==> config.mk <==
export PLATFORM = asap7
export DESIGN_NAME = hpu_sprite_fetch
export DESIGN_NICKNAME = d
export VERILOG_FILES = /design/src/rtl/hpu_sprite_fetch.sv
export SDC_FILE = /design/constraint.sdc
export NUM_CORES = 2
export LEC_CHECK = 0
export CORE_ASPECT_RATIO = 0.5
export CORE_MARGIN = 1
export CORE_UTILIZATION = 51
export CORNER = BC
export CTS_CLUSTER_SIZE = 8
export DETAILED_ROUTE_END_ITERATION = 12
export DONT_BUFFER_PORTS = 1
export MAX_ROUTING_LAYER = M5
export PLACE_DENSITY = 0.69
export SYNTH_ARGS = -nofsm -noshare
export SYNTH_HDL_FRONTEND = slang
export SYNTH_SLANG_ARGS = --single-unit
==> constraint.sdc <==
# times in ps, capacitances in fF
create_clock -name clk -period 870 [get_ports clk]
set_clock_uncertainty 5 [all_clocks]
set_input_delay 0 -clock clk [delete_from_list [all_inputs] [get_ports clk]]
set_output_delay 0 -clock clk [all_outputs]
set_load 10 [all_outputs]
==> src/rtl/hpu_sprite_fetch.sv <==
// Sprite fetch: scans OAM for one target line and fills NUM_SLOTS sprite engine slots.
// Latency: 2 cycles per missing OAM entry, 14 per hit, plus one COMMIT cycle.
// Backpressure: none; memory answers every read in the next cycle, and start is ignored while busy.
//
// Ports:
//   clk, reset         sole clock, synchronous active-high reset
//   start, target_line one-cycle scan request and the half-resolution line to prepare
//   addr_out, data_in  byte-wide memory read port (data returns one cycle after the address)
//   sprite_*_out       per-slot x, y, pallet and 8-pixel row (3 bits per pixel), packed slot-major
//   slot_valid         per-slot occupancy for the committed line
//   busy, overflow     scan in progress; committed line had more hits than slots
module hpu_sprite_fetch #(
  parameter int          NUM_SLOTS   = 16,
  parameter int          OAM_ENTRIES = 64,
  parameter logic [15:0] OAM_BASE    = 16'hF000,
  parameter logic [15:0] TILE_BASE   = 16'h8000
) (
  input  logic                    clk,
  input  logic                    reset,
  input  logic                    start,
  input  logic [7:0]              target_line,
  output logic [15:0]             addr_out,
  input  logic [7:0]              data_in,
  output logic [8*NUM_SLOTS-1:0]  sprite_x_out,
  output logic [8*NUM_SLOTS-1:0]  sprite_y_out,
  output logic [2*NUM_SLOTS-1:0]  sprite_pallet_out,
  output logic [24*NUM_SLOTS-1:0] line_buf_out,
  output logic [NUM_SLOTS-1:0]    slot_valid,
  output logic                    busy,
  output logic                    overflow
);

  // Counters are one bit wider than strictly needed so slot_cnt can reach NUM_SLOTS
  // (the "all slots full" condition) without wrapping.
  localparam int EW = $clog2(OAM_ENTRIES + 1);
  localparam int SW = $clog2(NUM_SLOTS + 1);

  typedef enum logic [3:0] {
    IDLE,
    Y_ADDR,
    Y_CAP,
    X_ADDR,
    X_CAP,
    T_ADDR,
    T_CAP,
    A_ADDR,
    A_CAP,
    R0_ADDR,
    R0_CAP,
    R1_ADDR,
    R1_CAP,
    R2_ADDR,
    R2_CAP,
    COMMIT
  } state_t;

  state_t state;

  logic [EW-1:0] entry_cnt;
  logic [SW-1:0] slot_cnt;
  logic [7:0]    line_q;

  // Attributes of the entry currently being fetched
  logic [7:0]    cur_y;
  logic [7:0]    cur_x;
  logic [7:0]    cur_tile;
  logic [1:0]    cur_pal;
  logic [2:0]    row_q;
  logic [7:0]    byte0;
  logic [7:0]    byte1;

  // Shadow copy built during the scan; outputs keep the previous line until COMMIT
  logic [8*NUM_SLOTS-1:0]  sh_x;
  logic [8*NUM_SLOTS-1:0]  sh_y;
  logic [2*NUM_SLOTS-1:0]  sh_pal;
  logic [24*NUM_SLOTS-1:0] sh_lb;
  logic [NUM_SLOTS-1:0]    sh_valid;
  logic                    sh_ovf;

  logic [7:0]  row_diff;
  logic        row_hit;
  logic        last_entry;
  logic        slots_full;
  logic [15:0] oam_addr;
  logic [15:0] next_oam_addr;
  logic [15:0] tile_row_addr;

  // Row inside the sprite wraps modulo 256, so sprites near y=255 still hit low lines.
  assign row_diff      = line_q - data_in;
  assign row_hit       = (row_diff < 8'd8);
  assign last_entry    = (entry_cnt == EW'(OAM_ENTRIES - 1));
  assign slots_full    = (slot_cnt == SW'(NUM_SLOTS));
  assign oam_addr      = OAM_BASE + (16'(entry_cnt) << 2);
  assign next_oam_addr = OAM_BASE + (16'(entry_cnt + EW'(1)) << 2);
  // Each tile is 8 rows x 3 bytes; the sum wraps at 16 bits on purpose.
  assign tile_row_addr = TILE_BASE + 16'(cur_tile) * 16'd24 + 16'(row_q) * 16'd3;

  always_ff @(posedge clk) begin
    if (reset) begin
      state             <= IDLE;
      addr_out          <= '0;
      busy              <= 1'b0;
      overflow          <= 1'b0;
      slot_valid        <= '0;
      sprite_x_out      <= '0;
      sprite_y_out      <= '0;
      sprite_pallet_out <= '0;
      line_buf_out      <= '0;
      sh_x              <= '0;
      sh_y              <= '0;
      sh_pal            <= '0;
      sh_lb             <= '0;
      sh_valid          <= '0;
      sh_ovf            <= 1'b0;
      entry_cnt         <= '0;
      slot_cnt          <= '0;
      line_q            <= '0;
      cur_y             <= '0;
      cur_x             <= '0;
      cur_tile          <= '0;
      cur_pal           <= '0;
      row_q             <= '0;
      byte0             <= '0;
      byte1             <= '0;
    end else begin
      case (state)
        IDLE: begin
          addr_out <= '0;
          if (start) begin
            state     <= Y_ADDR;
            busy      <= 1'b1;
            entry_cnt <= '0;
            slot_cnt  <= '0;
            line_q    <= target_line;
            // Clearing the shadow data makes unfilled slots commit as zero.
            sh_x      <= '0;
            sh_y      <= '0;
            sh_pal    <= '0;
            sh_lb     <= '0;
            sh_valid  <= '0;
            sh_ovf    <= 1'b0;
            addr_out  <= OAM_BASE;
          end
        end

        Y_ADDR: state <= Y_CAP;

        Y_CAP: begin
          cur_y <= data_in;
          row_q <= row_diff[2:0];
          if (row_hit && slots_full) begin
            // One hit too many: the line is over-subscribed, stop scanning.
            sh_ovf   <= 1'b1;
            busy     <= 1'b0;
            addr_out <= '0;
            state    <= COMMIT;
          end else if (row_hit) begin
            addr_out <= oam_addr + 16'd1;
            state    <= X_ADDR;
          end else if (last_entry) begin
            busy     <= 1'b0;
            addr_out <= '0;
            state    <= COMMIT;
          end else begin
            entry_cnt <= entry_cnt + EW'(1);
            addr_out  <= next_oam_addr;
            state     <= Y_ADDR;
          end
        end

        X_ADDR: state <= X_CAP;

        X_CAP: begin
          cur_x    <= data_in;
          addr_out <= oam_addr + 16'd2;
          state    <= T_ADDR;
        end

        T_ADDR: state <= T_CAP;

        T_CAP: begin
          cur_tile <= data_in;
          addr_out <= oam_addr + 16'd3;
          state    <= A_ADDR;
        end

        A_ADDR: state <= A_CAP;

        A_CAP: begin
          cur_pal  <= data_in[1:0];
          // cur_tile and row_q are both settled here, so the tile row address is valid.
          addr_out <= tile_row_addr;
          state    <= R0_ADDR;
        end

        R0_ADDR: state <= R0_CAP;

        R0_CAP: begin
          byte0    <= data_in;
          addr_out <= tile_row_addr + 16'd1;
          state    <= R1_ADDR;
        end

        R1_ADDR: state <= R1_CAP;

        R1_CAP: begin
          byte1    <= data_in;
          addr_out <= tile_row_addr + 16'd2;
          state    <= R2_ADDR;
        end

        R2_ADDR: state <= R2_CAP;

        R2_CAP: begin
          for (int i = 0; i < NUM_SLOTS; i++) begin
            if (slot_cnt == SW'(i)) begin
              sh_x[8*i +: 8]    <= cur_x;
              sh_y[8*i +: 8]    <= cur_y;
              sh_pal[2*i +: 2]  <= cur_pal;
              // Leftmost pixels come from the first byte of the row.
              sh_lb[24*i +: 24] <= {byte0, byte1, data_in};
              sh_valid[i]       <= 1'b1;
            end
          end
          slot_cnt <= slot_cnt + SW'(1);
          if (last_entry) begin
            busy     <= 1'b0;
            addr_out <= '0;
            state    <= COMMIT;
          end else begin
            entry_cnt <= entry_cnt + EW'(1);
            addr_out  <= next_oam_addr;
            state     <= Y_ADDR;
          end
        end

        COMMIT: begin
          // Whole line becomes visible at once so the renderer never sees a partial update.
          sprite_x_out      <= sh_x;
          sprite_y_out      <= sh_y;
          sprite_pallet_out <= sh_pal;
          line_buf_out      <= sh_lb;
          slot_valid        <= sh_valid;
          overflow          <= sh_ovf;
          addr_out          <= '0;
          state             <= IDLE;
        end

        default: begin
          addr_out <= '0;
          busy     <= 1'b0;
          state    <= IDLE;
        end
      endcase
    end
  end

endmodule

==> results.json <==
{
  "run_status": "finished, violations left",
  "violations_in_the_final_reports": "slew limit",
  "master_of_the_slowest_instance_on_the_critical_path": "AND3x1",
  "critical_path.max_fanout": 42,
  "die_area_sq_um": 1870,
  "fin_setup_tns_ps": 0,
  "post_drt_wl_per_cell_um": 3.64,
  "start_kind": "flop",
  "leakagePower_uw": 0.647,
  "timing_worst_slew_pin_value_ps": 486,
  "drt-vias-per-instance": 9.04,
  "drcViolationCount": 0,
  "final_common_cell": "DFFHQNx1",
  "cts_inserted_buffers": 208,
  "gpl.final_weighted_congestion": 0.650,
  "cts_hold_buf": 181,
  "first_iter_violations": 1886,
  "final_critical_path_setup_slack_ps": 246,
  "final-hold-violation-count": 0,
  "async_flop_share_pct": 0,
  "synth_fp_nets": 6590,
  "dr_total_vias": 60600,
  "power.ir.vdd_worst_mv": 3.50,
  "drt.antenna.violating_nets": 0,
  "worstPathRequired_ps": 941,
  "class_of_the_most_critical_setup_path": "flop to flop",
  "core_area_sq_um": 1680,
  "clk_root_buffer_cell": "BUFx16f",
  "grt_pass1_wl_um": 34300,
  "synth-main-ff-cell": "DFFHQNx1",
  "critPathMaxStageDelay_ps": 107,
  "synthesis.area_per_instance_sq_um": 0.131,
  "wirelength_um": 24400,
  "placement_rows": 107,
  "maxSlewHeadroom_pct": -51.9,
  "final_design_area_no_fill_sq_um": 937,
  "dieHeight_um": 31.1,
  "finalWorstPathRequiredPeriod_ps": 624,
  "min_path_type": "primary input to flop",
  "first_pass_iters": 5,
  "timing.fmax_ghz": 1.60,
  "drv_cap": 0,
  "tritoncts_clock_tree": "done",
  "synth.ff_latch_count": 1463,
  "setup_viol_count_final": 0,
  "place.detailed.hpwl_um": 15300,
  "nFillCells": 7893,
  "post_dp_cell_area_sq_um": 830,
  "rsz0062_at_grt": "false",
  "final_net_count": 6397,
  "globalRoute.totalOverflow": 0,
  "layout_common_cells": "DFFHQNx1, INVx1, OA211x2, AO21x1, OAI22x1",
  "antenna_cells": 0,
  "yosys_warnings": 1,
  "die_w_um": 60.2,
  "yosysUniqueCellTypes": 45,
  "io-pin-count": 725,
  "cp_data_arrival_time_ps": 696,
  "post_route_clock_period_utilization_pct": 71.8,
  "port-buffer-count": 0,
  "initial_core_util_pct": 51.4,
  "synth_seq_area_share_pct": 49.5,
  "post_synth_inst_count": 6570,
  "global_route.usage.total_pct": 19.5,
  "vias_in_the_first_global_route": 52500,
  "htreeDepth": 4,
  "final-max-slew-violation-count": 463,
  "clock-sinks": 1463,
  "area_delta_synth_final_pct": 8.70,
  "place_worst_setup_slack_ps": 318,
  "hold_ws_ps": 14.9,
  "crit_path_cell_trace": "INVx1 > AND3x1 > NAND2x1 > OR5x1 > OR2x2 > OAI22x1",
  "layout_cell_share_with_drive_strength_beyond_1_pct": 24.9,
  "post-cts-setup-buffers": 0,
  "clkTransAtPathRegs_ps": 9,
  "pin_count_of_the_biggest_net_entering_global_routing": 185,
  "timing.critical_path.to_type": "flop",
  "synthesis.area_sq_um": 862,
  "clkLatencyLatePin_ps": 99,
  "cts.path.max_buffers": 4,
  "powerDensity_nw_per_um2": 7620
}
worst max-delay path, delay by kind of cell, from the launching register on:
family / cells / cell delay (ps)
buffers and inverters: 1 / 80
DFF: 1 / 97
and+or+nand+nor: 4 / 283
AOI/OAI and AO/OA: 1 / 39
through the flow:
| stage | cells | util [%] | total power [uW] |
|---|---|---|---|
| 2_1_floorplan | 6570 | - | 2860 |
| 3_3_place_gp | 6303 | 49.5 | 2850 |
| 3_5_place_dp | 6303 | 49.5 | 2860 |
| 4_1_cts | 6700 | 55.7 | 7140 |
| 5_1_grt | 6706 | 55.8 | 7250 |
| 6_report | 6706 | 55.8 | 7140 |
Yosys cell counts (3+ instances only):
cell type | instances | area share, %
AO32x1 | 42 | 0.57
NAND3x1 | 4 | 0.074
OAI22x1 | 449 | 7.6
DFFHQNx1 | 1463 | 49
AND2x2 | 37 | 0.38
BUFx4f | 3 | 0.041
INVx1 | 1440 | 7.3
OA21x2 | 235 | 2.8
NAND2x1 | 83 | 0.84
AND4x1 | 5 | 0.059
XNOR2x2 | 26 | 0.48
AND3x1 | 36 | 0.37
AO221x1 | 7 | 0.12
AOI211x1 | 5 | 0.10
AO21x1 | 754 | 7.6
OR5x1 | 7 | 0.095
AOI221x1 | 6 | 0.14
AOI21x1 | 26 | 0.35
OA211x2 | 754 | 10
XOR2x2 | 9 | 0.17
NOR2x1 | 211 | 2.1
NAND2x2 | 3 | 0.051
BUFx2 | 605 | 5.1
AO22x1 | 5 | 0.076
OR2x2 | 45 | 0.46
OAI21x1 | 9 | 0.12
OR4x1 | 16 | 0.19
BUFx6f | 5 | 0.085
BUFx3 | 18 | 0.18
OR3x1 | 243 | 2.5
registers in the layout (all words and copies together) (netlist names), 15 cells and up:
name               flops
sh_valid              16
slot_valid            16
addr_out              15
sprite_x_out         128
sprite_pallet_out     32
sh_x                 128
sh_lb                384
line_buf_out         384
sprite_y_out         128
sh_pal                32
sh_y                 128
cells by family (layout without fill, tap and decap cells):
| group | Yosys count | after routing | share of synthesized area (%) |
|---|---|---|---|
| AOI/OAI and AO/OA | 2300 | 2300 | 29.9 |
| buffers and inverters | 2074 | 1887 | 12.8 |
| DFF | 1463 | 1463 | 49.5 |
| and+or+nand+nor | 695 | 695 | 7.20 |
| xor gates and xnor gates | 35 | 35 | 0.651 |
| adders and majority gates | 3 | 3 | 0.0541 |
report_power, final:
group | internal, uW | switching, uW
Sequential | 2560 | 19.9
Clock | 3180 | 1140
Combinational | 60.0 | 182
cell type report:
cell class | instances | area [sq um] | share of cell area [%]
Inverter | 1442 | 63.2 | 6.74
Tap cell | 323 | 9.42 | 1.00
Sequential cell | 1463 | 427 | 45.5
Multi-Input combinational cell | 3033 | 326 | 34.8
Timing Repair Buffer | 229 | 20.3 | 2.16
Clock inverter | 2 | 0.292 | 0.0311
Clock buffer | 214 | 91.3 | 9.74
per-layer routing:
metal  vias up  global-route usage, %  wire length [um]
M3        4937                   31.6             12000
M1       21200                      -                 -
M6           0                      -                 0
M2       33400                   32.1              8180
M5           0                   4.33              1340
M4        1109                   4.96              2880
M7           -                      -                 0
worst paths after layout:
kind / startpoint / end / slack (ps) / depth (start not counted)
max reg2reg: state[1] / sh_y[84] / 246 / 6
max: state[1] / sh_y[84] / 246 / 6
min reg2reg: sh_lb[362] / sh_lb[362] / 31 / 1
min: data_in[7] / sh_ovf / 15 / 6
No activity file was read; power rests on OpenSTA's default activity.
